**config.mk**
```make
export PLATFORM = asap7
export DESIGN_NAME = neuron_mac
export DESIGN_NICKNAME = d
export VERILOG_FILES = /design/src/rtl/neuron_mac.sv
export SDC_FILE = /design/constraint.sdc
export NUM_CORES = 1
export LEC_CHECK = 0
export ABC_AREA = 1
export BUFFER_PORTS_ARGS = -buffer_cell BUFx4_ASAP7_75t_R
export CORE_MARGIN = 1
export CORE_UTILIZATION = 40
export CORNER = BC
export DETAILED_ROUTE_END_ITERATION = 10
export GPL_ROUTABILITY_DRIVEN = 0
export PLACE_DENSITY_LB_ADDON = 0.15
export REMOVE_ABC_BUFFERS = 1
export SYNTH_ARGS = -nofsm -noshare
export SYNTH_HDL_FRONTEND = slang
export SYNTH_SLANG_ARGS = --single-unit
```
**constraint.sdc**
```tcl
# times in ps, capacitances in fF
create_clock -name clk -period 845 [get_ports clk]
set_clock_uncertainty 5 [all_clocks]
set_input_delay 126.75 -clock clk [delete_from_list [all_inputs] [get_ports clk]]
set_output_delay 126.75 -clock clk [all_outputs]
set_load 0.5 [all_outputs]
```
**src/rtl/neuron_mac.sv**
```systemverilog
// Four-tap signed dot product with bias and optional ReLU.
// Weights are fetched one per cycle from an external synchronous-read register file.
//
//   state   | meaning
//   --------+------------------------------------------------------------
//   S_IDLE  | waiting for start; operands latched on the accepting edge
//   S_READ  | issue weight reads 0..3; products accumulate one cycle later
//   S_DRAIN | last product arrives; result and done register on exit
module neuron_mac #(
  parameter int RELU_EN = 1
) (
  input  logic        clk,
  input  logic        rst_n,
  input  logic        start,
  input  logic [31:0] x_data,
  input  logic [15:0] bias,
  output logic        r_en,
  output logic [1:0]  r_adr,
  input  logic [7:0]  r_data,
  output logic        busy,
  output logic        done,
  output logic [18:0] y
);

  typedef enum logic [1:0] {
    S_IDLE  = 2'd0,
    S_READ  = 2'd1,
    S_DRAIN = 2'd2
  } state_t;

  state_t             r_state;
  state_t             w_state_nxt;
  logic               w_go;
  logic [1:0]         r_cnt;
  logic               r_valid;
  logic [1:0]         r_adr_d;
  logic [31:0]        r_x;
  logic [15:0]        r_bias;
  logic signed [18:0] r_acc;
  logic [18:0]        r_y;
  logic               r_done;

  logic signed [7:0]  w_xk;
  logic signed [15:0] w_prod;
  logic signed [18:0] w_acc_nxt;
  logic signed [18:0] w_sum;
  logic [18:0]        w_res;

  always_ff @(posedge clk) begin
    if (!rst_n) r_state <= S_IDLE;
    else        r_state <= w_state_nxt;
  end

  always_comb begin
    w_state_nxt = r_state;
    w_go        = 1'b0;
    r_en        = 1'b0;
    r_adr       = 2'd0;
    busy        = 1'b0;
    case (r_state)
      S_IDLE: begin
        if (start) begin
          w_go        = 1'b1;
          w_state_nxt = S_READ;
        end
      end
      S_READ: begin
        r_en  = 1'b1;
        r_adr = r_cnt;
        busy  = 1'b1;
        if (r_cnt == 2'd3) w_state_nxt = S_DRAIN;
      end
      S_DRAIN: begin
        busy        = 1'b1;
        w_state_nxt = S_IDLE;
      end
      default: w_state_nxt = S_IDLE;
    endcase
  end

  // Activation paired with the weight that is arriving now (address from last cycle).
  always_comb begin
    w_xk = r_x[7:0];
    case (r_adr_d)
      2'd0: w_xk = r_x[7:0];
      2'd1: w_xk = r_x[15:8];
      2'd2: w_xk = r_x[23:16];
      2'd3: w_xk = r_x[31:24];
      default: w_xk = r_x[7:0];
    endcase
  end

  assign w_prod    = $signed(r_data) * w_xk;
  assign w_acc_nxt = r_acc + {{3{w_prod[15]}}, w_prod};
  assign w_sum     = w_acc_nxt + {{3{r_bias[15]}}, r_bias};
  assign w_res     = ((RELU_EN != 0) && w_sum[18]) ? 19'd0 : w_sum;

  always_ff @(posedge clk) begin
    if (!rst_n) begin
      r_cnt   <= 2'd0;
      r_valid <= 1'b0;
      r_adr_d <= 2'd0;
      r_x     <= 32'd0;
      r_bias  <= 16'd0;
      r_acc   <= 19'sd0;
      r_y     <= 19'd0;
      r_done  <= 1'b0;
    end else begin
      r_valid <= r_en;
      r_adr_d <= r_adr;
      r_done  <= (r_state == S_DRAIN);
      if (w_go) begin
        r_x    <= x_data;
        r_bias <= bias;
        r_acc  <= 19'sd0;
        r_cnt  <= 2'd0;
      end else begin
        if (r_state == S_READ) r_cnt <= r_cnt + 2'd1;
        if (r_valid)           r_acc <= w_acc_nxt;
      end
      // The final product is folded in directly so y lands on the DRAIN exit edge.
      if (r_state == S_DRAIN) r_y <= w_res;
    end
  end

  assign done = r_done;
  assign y    = r_y;

endmodule

```
=== Word level (Yosys, flattened, before mapping) ===
Cells that the tools add are included.

* Bits in registers: 94
* Latch bits: 0
* Bits in writable memories: 0
* ROM bits: 0
* Input bits: 59
* Logic and storage cells: 37
* Memories: 0

* Add/subtract/negate cells: 3
* Multiply operators: 1
* Divide/modulo/power cells: 0
* $lt $le $gt $ge: 0
* Eq/ne operators: 8
* Shift-type cells: 0
* Multiplexer cells: 10
* Bitwise operators: 1
* Reduce and logical (&&, ||, !) cells: 5

{| class="wikitable"
|+ Operators with widths
! operator !! number
|-
| $add 19x19->19 || 2
|-
| $pmux 8 s4 || 1
|-
| $mux 18 || 1
|-
| $mul 8x8->16 || 1
|-
| $eq 2x2->1 const B || 4
|-
| $mux 2 || 3
|-
| $eq 2x1->1 const B || 2
|-
| $logic_not 2->1 || 2
|-
| $mux 1 || 4
|-
| $ne 2x2->1 const B || 2
|-
| $pmux 2 s2 || 1
|-
| $reduce_or 2->1 || 2
|-
| $add 2x1->2 const B || 1
|-
| $reduce_and 2->1 || 1
|-
| $not 1->1 || 1
|}

=== Logic depth before layout (Yosys ltp) ===
Gate-level depths: netlist (run 1).

* Word-level depth: 6
* Mapped depth: 40
* Depth with buffers taken out: 38

=== Worst setup path before layout (run 1) ===
Ideal clock, no wire load.

* Path kind: register to register
* Start: register r_adr_d[1]
* End: register r_y[12] (netlist: y[12])
* Arrival: 808.5 ps
* Required time: 824.7 ps
* Path slack: 16.2 ps
* Cell stages (with the launch flop): 35
* Period minus slack after synthesis: 828.8 ps
* Cells stage by stage: DFFHQNx1 > BUFx12f > NAND2x2 > OAI22x1 > AO221x1 > BUFx2 > AND2x2 > FAx1 > BUFx2 > INVx1 > FAx1 > INVx1 > FAx1 > INVx1 > FAx1 > XOR2x2 > AND3x1 > AND2x2 > AND5x1 > NOR2x1 > XNOR2x2 > NAND2x1 > NAND2x1 > OAI21x1 > INVx1 > NOR2x1 > OAI21x1 > AND2x2 > OAI21x1 > NAND2x2 > NAND2x1 > OAI21x1 > XOR2x2 > BUFx12f > OAI21x1

* Longest elaborated chain between the ends: 6

{| class="wikitable"
|+ Ends and longest elaborated chain
! element !! RTL line !! source
|-
| start: declaration || 36 || <nowiki>logic [1:0] r_adr_d;</nowiki>
|-
| start signal: assignment || 110 || <nowiki>r_adr_d <= r_adr;</nowiki>
|-
| $eq 2x2->1 (tied with other cells) || 84 || <nowiki>case (r_adr_d)</nowiki>
|-
| $pmux 8 s4 * || 84 ||
|-
| $mul 8x8->16 * || 93 || <nowiki>assign w_prod = $signed(r_data) * w_xk;</nowiki>
|-
| $add 19x19->19 * || 94 || <nowiki>assign w_acc_nxt = r_acc + {{3{w_prod[15]}}, w_prod};</nowiki>
|-
| $add 19x19->19 * || 95 || <nowiki>assign w_sum = w_acc_nxt + {{3{r_bias[15]}}, r_bias};</nowiki>
|-
| $mux 18 * || 96 || <nowiki>assign w_res = ((RELU_EN != 0) && w_sum[18]) ? 19'd0 : w_sum;</nowiki>
|-
| end signal: assignment || 122 || <nowiki>if (r_state == S_DRAIN) r_y <= w_res;</nowiki>
|-
| end: declaration || 40 || <nowiki>logic [18:0] r_y;</nowiki>
|}

Every way passes the cells marked *; elsewhere a longest branch is shown, timed or not.
A chain may end at the register's enable or synchronous reset.

=== Worst setup path in the final report (run 1) ===
* Start: register r_adr_d[1]
* End: register r_y[0] (netlist: y[0])

The elaborated chain is that of the path after synthesis.

==> impl_metrics.tcl, run 1 <==
set metrics [dict create \
    status "completed" \
    p_per_area_nw_per_um2 5020 \
    crit_path_frequent_cell "NOR2x1" \
    synth_cell_type_count 40 \
    synth-adder-area-share 0.0899 \
    initial_core_util 0.407 \
    tns_ps 0 \
    maxSlewHeadroom 0.501 \
    die_w_um 20.1 \
    pin_count 83 \
    finalCriticalPeriod_ps 806 \
    route.detailed.drc 0 \
    detail_route.wirelength_um 2350 \
    numCtsBuffers 9 \
    worst_pin_slew_ps 160 \
    worstReg2RegEnd "y[0]" \
    finalMaxSlewViolations 0 \
    netlist_area_um2 131 \
    p_leak_nw 95.6 \
    yosysTopAreaCell "DFFHQNx1" \
    drive_gt1_frac 0.254 \
    clkTransAtPathRegs_ps 24 \
    cp.arrival_ps 841 \
    max_freq_mhz 1240 \
    insertion_delay_ps 52 \
    area.sequential_um2 27.1 \
    dp_hpwl_um 1970 \
    wl_m4_um 149 \
    grt_overflow_total 0 \
    grt_pass1_vias 8385 \
    yosysSeqAreaShare 0.207 \
    reg2reg_slack_ps 39 \
    hold-path-cell-count 2 \
    diodes 0 \
    vias 8609 \
    r2r-start "r_adr_d[1]" \
    worstHoldStart "r_x[28]" \
    required_ps 881 \
    final_antenna_net_count 0 \
    synth_xor_area_frac 0.0636 \
    cts_hold_buf 0 \
    h-tree-depth 3 \
    dieArea_um2 405 \
    slowest_stage "DFFHQNx2" \
    path_class "reg2reg" \
    critPathMaxStageDelay_ps 57 \
    yosys_warnings 1 \
    setup_ws_ps 39.2 \
    setup_viol 0 \
    fp.coreArea_um2 322 \
    synth_area_leaders "DFFHQNx1 21%, OAI21x1 9.1%, FAx1 8.4%, INVx1 7.4%, NAND2x1 7.3%" \
    row_count 66 \
    firstDrtPassIters 4 \
    area_delta_synth_final_pct 9.73 \
    synth_top_area_share 0.207 \
    min_path_type "reg2reg" \
    holdWs_ps 40.9 \
    wl_m2_um 1010 \
    fillers 1698 \
    syn_inst 1131 \
    avgViaCountPerCell 6.43 \
    finalHoldViolCount 0 \
    synthSimpleGateAreaFrac 0.263 \
    synth-seq-cells 93 \
    final_nets 1315 \
    cts_buffer_depth 2 \
    cts_tree "built" \
    ir_drop_mv 1.56 \
    period_share 0.954 \
    worst_setup_path_end_kind "flop" \
    p_total_mw 0.724 \
    reg2reg_depth 37 \
    hold_end "r_x[28]" \
    ys.flop_type "DFFHQNx1" \
    grt_pass1_wl_um 4000 \
    preCtsSetupSlack_ps 19.3 \
    synth-compound-area-share 0.274 \
    synth_comb_area_leader "compound AO/OA/AOI/OAI gates" \
    die_y_um 20.1 \
    worstPathMaxFanout 18 \
    wire_per_inst_um 1.76 \
    syn_area_per_cell_um2 0.116 \
    grt_usage 0.0744 \
    grt_max_degree 50 \
    start_kind "flop" \
    port-buffer-count 81 \
    async_flop_share 0 \
    multi_input_area_um2 90.8 \
    cts-root-buf "BUFx4" \
    cts_sinks 93 \
    drtIter0Drc 151 \
    cap_violations 0 \
    m3_length_um 1150 \
]
registers in the layout (all words and copies together) (netlist names):
register / flops
r_state: 2
r_bias: 16
r_acc: 19
done: 1
r_adr_d: 2
r_x: 32
r_valid: 1
r_cnt: 2
y: 18
cell families (layout without fill, tap and decap cells):
kind of cell | after synthesis | in the layout
compound gates | 311 | 311
xor+xnor | 52 | 52
fa+ha+maj | 60 | 60
buf+inv | 264 | 340
flops | 93 | 93
other cells | 1 | 1
simple gates | 350 | 350
repair_timing:
| item | 4_1_cts | 5_1_grt |
|---|---|---|
| endpoints found under the setup margin | 0 | 18 |
| setup buffers | 0 | 6 |
| gates resized for setup | 0 | 5 |
stage by stage:
step,instances,instance area (um2),utilization
detailed placement,1317,141,0.437
finish,1339,144,0.447
CTS,1333,143,0.445
global placement,1317,141,0.437
floorplan,1095,128,-
global route,1339,144,0.447
Yosys cell counts, types with 32 or more instances:
library cell / instances
FAx1: 54
DFFHQNx1: 93
XOR2x2: 40
INVx1: 221
AND2x2: 70
NOR2x1: 90
AO22x1: 48
AO21x1: 34
AOI21x1: 79
OAI21x1: 103
BUFx2: 32
NAND2x1: 110
cell usage in the layout, fill, tap and decap left out, types with 3 or more instances in the layout:
master / n
AOI22x1: 3
DFFHQNx1: 91
OA211x2: 5
NOR2x1: 90
NOR2x2: 4
AND2x2: 70
BUFx3: 14
NAND2x1: 109
INVx2: 5
NAND2x2: 10
NOR3x1: 14
BUFx4: 90
AO21x1: 34
INVx1: 221
NAND3x1: 25
OAI21x1: 103
XNOR2x2: 11
AO221x1: 3
AOI21x1: 79
AND3x1: 16
XOR2x2: 40
AO22x1: 48
OR2x2: 7
OA21x2: 26
FAx1: 54
OAI22x1: 4
MAJx2: 6
power by group:
group | leakage [nW] | internal, mW | switching [mW]
Sequential | 15.3 | 0.177 | 0.00792
Clock | 1.70 | 0.0500 | 0.0683
Combinational | 78.6 | 0.164 | 0.256
Total | 95.6 | 0.391 | 0.332
per-layer routing:
layer,track usage,part of all wire,vias to the layer above
M1,-,-,3619
M2,0.176,0.43,4740
M3,0.147,0.49,210
M4,0.0244,0.063,40
M5,0.0140,0.019,0
M6,0,0,0
M7,0,0,-
worst max path at each step:
stage | slack (ps) | startpoint | end | depth (start not counted)
2_1_floorplan | -85 | r_adr_d[0] | y[0] | 31
3_3_place_gp | 28 | r_adr_d[1] | y[0] | 37
3_5_place_dp | 19 | r_adr_d[0] | y[3] | 34
4_1_cts | 17 | r_adr_d[0] | y[3] | 34
5_1_grt | -0.4 | r_adr_d[0] | y[0] | 36
6_report | 39 | r_adr_d[1] | y[0] | 37
worst max-delay path: cells and delay by family, from the launching register on:
family                   cells  cell delay, ps
AO/OA/AOI/OAI                9             156
XOR/XNOR                     3              79
adder cells (fa/ha/maj)      4             127
buffers and inverters        8             137
flip-flops                   1              57
AND/OR/NAND/NOR             13             212
final cells by class:
class,instances,area share
Multi-Input combinational cell,773,0.630
Tie cell,1,0.000304
Timing Repair Buffer,96,0.0669
Clock buffer,11,0.0102
Tap cell,132,0.0267
Sequential cell,93,0.188
Clock inverter,5,0.00688
Inverter,228,0.0701
Power figures use the tool's default switching activity.
==> run 2: changes to the inputs <==
--- a/config.mk
+++ b/config.mk
@@ -10,6 +10,7 @@
 export CORE_MARGIN = 1
 export CORE_UTILIZATION = 40
 export CORNER = BC
+export CTS_BUF_LIST = BUFx8_ASAP7_75t_R
 export DETAILED_ROUTE_END_ITERATION = 10
 export GPL_ROUTABILITY_DRIVEN = 0
 export PLACE_DENSITY_LB_ADDON = 0.15
==> run 2 against run 1 <==
- register-to-register slack improved by 3 ps
- critical path type unchanged
- non-clock buffer count did not move
- maximum frequency rose by 0.36%
- clock-buffer cell count fell by 1
- via count fell by 0.20%
- first-iteration DRC count fell by 5.3%
- critical path depth fell by 2
- highest routed layer unchanged
- sequential power barely moved
- routed wire length rose by 0.17%
==> impl_metrics.tcl, run 2 (synthesized netlist as in run 1, its figures left out) <==
set metrics [dict create \
    status "completed" \
    drive_gt1_frac 0.254 \
    cts_buffer_depth 2 \
    min_path_type "reg2reg" \
    dieArea_um2 405 \
    cts_tree "built" \
    grt_overflow_total 0 \
    placedCellCount 1317 \
    max_freq_mhz 1250 \
    period_share 0.950 \
    initial_core_util 0.407 \
    critPathMaxStageDelay_ps 54 \
    start_kind "flop" \
    firstDrtPassIters 4 \
    worst_pin_slew_ps 159 \
    vias 8592 \
    rsz0062_at_grt "false" \
    route.detailed.drc 0 \
    pin_count 83 \
    r2r-start "r_adr_d[0]" \
    crit_start "r_adr_d[0]" \
    die_y_um 20.1 \
    finalHoldViolCount 0 \
    grt_pass1_wl_um 4010 \
    clkTransAtPathRegs_ps 16 \
    final_common_cell "INVx1" \
    setup_viol 0 \
    insertion_delay_ps 45 \
    detail_route.wirelength_um 2360 \
    slowest_stage "DFFHQNx2" \
    finalMaxSlewViolations 0 \
    required_ps 872 \
    crit_path_frequent_cell "OAI21x1" \
    final_nets 1315 \
    worstHoldStart "r_x[26]" \
    fin_area_um2 145 \
    p_leak_nw 96.1 \
    use_m4 0.0244 \
    finalCriticalPeriod_ps 803 \
    dpl_cell_area_um2 141 \
    cp.arrival_ps 830 \
    grtUsagem3 0.148 \
    grt_pass1_vias 8381 \
    fp.coreArea_um2 322 \
    regMostFlops "r_x" \
    maxSlewHeadroom 0.502 \
    area_delta_synth_final_pct 10.1 \
    row_count 66 \
    ir_drop_mv 1.55 \
    cts_sinks 93 \
    wire_per_inst_um 1.76 \
    grt-busiest-layer "M2" \
    grt_usage 0.0748 \
    cts-root-buf "BUFx8" \
    path_class "reg2reg" \
    die_w_um 20.1 \
    worst_setup_path_end_kind "flop" \
    dp_hpwl_um 1970 \
    tns_ps 0 \
    cap_violations 0 \
    p_per_area_nw_per_um2 5090 \
    final_cell_mix "221 x INVx1, 109 x NAND2x1, 103 x OAI21x1, 91 x DFFHQNx1, 90 x NOR2x1" \
    grt_max_degree 50 \
    worstPathMaxFanout 18 \
    h-tree-depth 3 \
    diodes 0 \
    numCtsBuffers 9 \
    avgViaCountPerCell 6.42 \
    cts_hold_buf 0 \
    largest_reg_flops 32 \
    final_antenna_net_count 0 \
    fin_cells 1339 \
    final_util 0.448 \
    drtIter0Drc 143 \
    fillers 1699 \
    port-buffer-count 81 \
    use_m2 0.176 \
]
==> run 2: changes by cell type in the layout (fill, tap and decap cells not counted), sizes merged <==
cell  change
BUF       -1
INV       +1
==> run 2: worst max-delay path, delay by kind of cell, from the launching register on <==
| kind | cells | cell delay [ps] |
|---|---|---|
| AOI/OAI and AO/OA | 11 | 205 |
| and+or+nand+nor | 10 | 174 |
| DFF | 1 | 54 |
| xor gates and xnor gates | 3 | 79 |
| buffers and inverters | 7 | 115 |
| adders and majority gates | 4 | 139 |
==> run 2: path summary, 6_finish.rpt <==
kind,to,slack [ps],depth (start not counted)
worst max-delay path,y[0],42,35
worst min-delay path,r_x[26],41,2
worst max register to register,y[0],42,35
worst min register to register,r_x[26],41,2
==> run 2: per-layer routing <==
metal  part of all wire  vias to the layer above  routed length (um)
M7                    0                        -                   0
M6                    0                        0                   0
M5                0.020                        0                  46
M4                0.064                       35                 151
M3                 0.49                      217                1150
M2                 0.43                     4721                1000
M1                    -                     3619                   -
==> run 2: layout make-up <==
cell class                 instances  area, um2  share of cell area
multi-input combinational        773       90.8               0.629
sequential                        93       27.1               0.188
inverter                         228       10.1              0.0699
timing repair buffer              96       9.70              0.0671
tap                              132       3.85              0.0266
clock buffer                      10       1.75              0.0121
clock inverter                     6       1.08             0.00747
tie                                1     0.0437            0.000303
==> run 2: what timing repair did <==
item	4_1_cts	5_1_grt
gates resized for setup	0	6
setup buffers	0	6
setup endpoints to repair	0	18
==> run 2: through the flow <==
stage,setup slack [ps],hold WS [ps],total power [mW]
floorplan,-85.1,38.6,0.561
global placement,28.2,40.2,0.609
detailed placement,19.3,40.3,0.610
CTS,19.0,40.7,0.738
global route,0.856,42.4,0.768
finish,42.1,40.7,0.736
==> run 2: report_power, final <==
group          internal (mW)  leakage, nW  total, mW  switching [mW]
Combinational          0.164         78.8      0.420           0.256
Sequential             0.178         15.3      0.186         0.00794
Clock                 0.0599         2.06      0.130          0.0702
==> run 3: changes to the inputs <==
==> constraint.sdc (replaced) <==
# times in ps, capacitances in fF
create_clock -name clk -period 1020 [get_ports clk]
set_clock_uncertainty 5 [all_clocks]
set_input_delay 153 -clock clk [delete_from_list [all_inputs] [get_ports clk]]
set_output_delay 153 -clock clk [all_outputs]
set_load 0.5 [all_outputs]
==> run 3 against run 2 <==
- core utilization decreased by 0.54 points
- final area decreased by 1.2%
- die area unchanged
- maximum frequency decreased by 10%
- sequential share of layout area increased by 0.21 points
- worst hold slack improved by 0.73 ps
- routed wire length increased by 1.3%
- final cell count decreased by 0.90%
- clock power decreased by 23%
==> impl_metrics.tcl, run 3 (synthesized netlist as in run 1, its figures left out) <==
set metrics [dict create \
    pin_count 83 \
    grt_usage 0.0757 \
    numCtsBuffers 9 \
    insertion_delay_ps 44 \
    tns_ps 0 \
    h-tree-depth 3 \
    start_kind "flop" \
    finalMaxSlewViolations 0 \
    wire_per_inst_um 1.80 \
    regMostFlops "r_x" \
    route.detailed.drc 0 \
    final_common_cell "INVx1" \
    final_cell_mix "222 x INVx1, 110 x NAND2x1, 103 x OAI21x1, 93 x DFFHQNx1, 90 x NOR2x1" \
    cts_resized 0 \
    finalHoldViolCount 0 \
    firstDrtPassIters 3 \
    cp.arrival_ps 917 \
    initial_core_util 0.407 \
    crit_path_frequent_cell "OAI21x1" \
    fp.coreArea_um2 322 \
    die_y_um 20.1 \
    cts_hold_buf 0 \
    grt_pass1_vias 8403 \
    setup_viol 0 \
    grt_overflow_total 0 \
    ir_drop_mv 1.09 \
    vias 8594 \
    worstPathMaxFanout 18 \
    crit_family "simple AND/OR/NAND/NOR gates" \
    cts_sinks 93 \
    cts-root-buf "BUFx8" \
    required_ps 1045 \
    dieArea_um2 405 \
    row_count 66 \
    grt_max_degree 50 \
    period_share 0.875 \
    finalCriticalPeriod_ps 892 \
    grt_pass1_wl_um 4020 \
    die_w_um 20.1 \
    rsz0062_at_grt "false" \
    area_delta_synth_final_pct 8.74 \
    final_antenna_net_count 0 \
    p_leak_nw 94.2 \
    p_total_mw 0.593 \
    clkTransAtPathRegs_ps 15 \
    worst_setup_path_end_kind "flop" \
    maxSlewHeadroom 0.494 \
    cap_violations 0 \
    status "completed" \
    detail_route.wirelength_um 2390 \
    p_per_area_nw_per_um2 4160 \
    drive_gt1_frac 0.241 \
    path_class "reg2reg" \
    worst_pin_slew_ps 162 \
    timing.critical_path.buf_inv 4 \
    diodes 0 \
    dp_hpwl_um 1980 \
    fillers 1706 \
    critPathMaxStageDelay_ps 86 \
    avgViaCountPerCell 6.48 \
    final_nets 1303 \
    largest_reg_flops 32 \
    cts_tree "built" \
    min_path_type "reg2reg" \
    port-buffer-count 81 \
    max_freq_mhz 1120 \
    cts_buffer_depth 2 \
    cts_setup_buffers 0 \
    drtIter0Drc 162 \
    slowest_stage "DFFHQNx1" \
]
==> run 3: stage by stage <==
step	instances	area (um2)	utilization	hold WS, ps	setup WS (ps)
global route	1327	143	0.443	43.3	82.3
CTS	1326	143	0.443	41.6	8.01
global placement	1310	140	0.435	41.1	23.6
finish	1327	143	0.443	41.4	128
detailed placement	1310	140	0.435	40.5	8.77
floorplan	1095	128	-	38.6	89.9
==> run 3: routing by layer <==
| layer | vias up | routed length, um | track usage | share of wire |
|---|---|---|---|---|
| M7 | - | 0 | 0 | 0 |
| M3 | 226 | 1170 | 0.149 | 0.49 |
| M2 | 4737 | 1040 | 0.182 | 0.44 |
| M6 | 0 | 0 | 0 | 0 |
| M4 | 38 | 129 | 0.0219 | 0.054 |
| M5 | 0 | 48 | 0.0154 | 0.020 |
| M1 | 3593 | - | - | - |
==> run 3: worst register-to-register path, delay by kind of cell (launching register included) <==
family                   cells  stage delay (ps)
AND/OR/NAND/NOR             12              253
buffers and inverters        4               88
flip-flops                   1               86
AO/OA/AOI/OAI                7              141
adder cells (fa/ha/maj)      4              197
XOR/XNOR                     3              110
==> run 3: layout make-up <==
| class | count | area (um2) | share of cell area |
|---|---|---|---|
| tap | 132 | 3.85 | 0.0270 |
| clock buffer | 9 | 1.57 | 0.0110 |
| clock inverter | 7 | 0.816 | 0.00572 |
| timing repair buffer | 84 | 8.53 | 0.0597 |
| multi-input combinational | 773 | 90.7 | 0.636 |
| inverter | 228 | 10.1 | 0.0708 |
| tie | 1 | 0.0437 | 0.000306 |
| sequential | 93 | 27.1 | 0.190 |
==> run 3: where the power goes <==
group          internal [mW]  switching, mW  total (mW)
clock                 0.0445         0.0550      0.0995
sequential             0.147        0.00667       0.154
combinational          0.129          0.211       0.340
total                  0.321          0.272       0.593
==> run 3: final timing paths <==
kind               from    end  slack [ps]  cells after the start
max          r_adr_d[1]   y[0]         128                     30
min               y[16]  y[16]          41                      3
max reg2reg  r_adr_d[1]   y[0]         128                     30
min reg2reg       y[16]  y[16]          41                      3
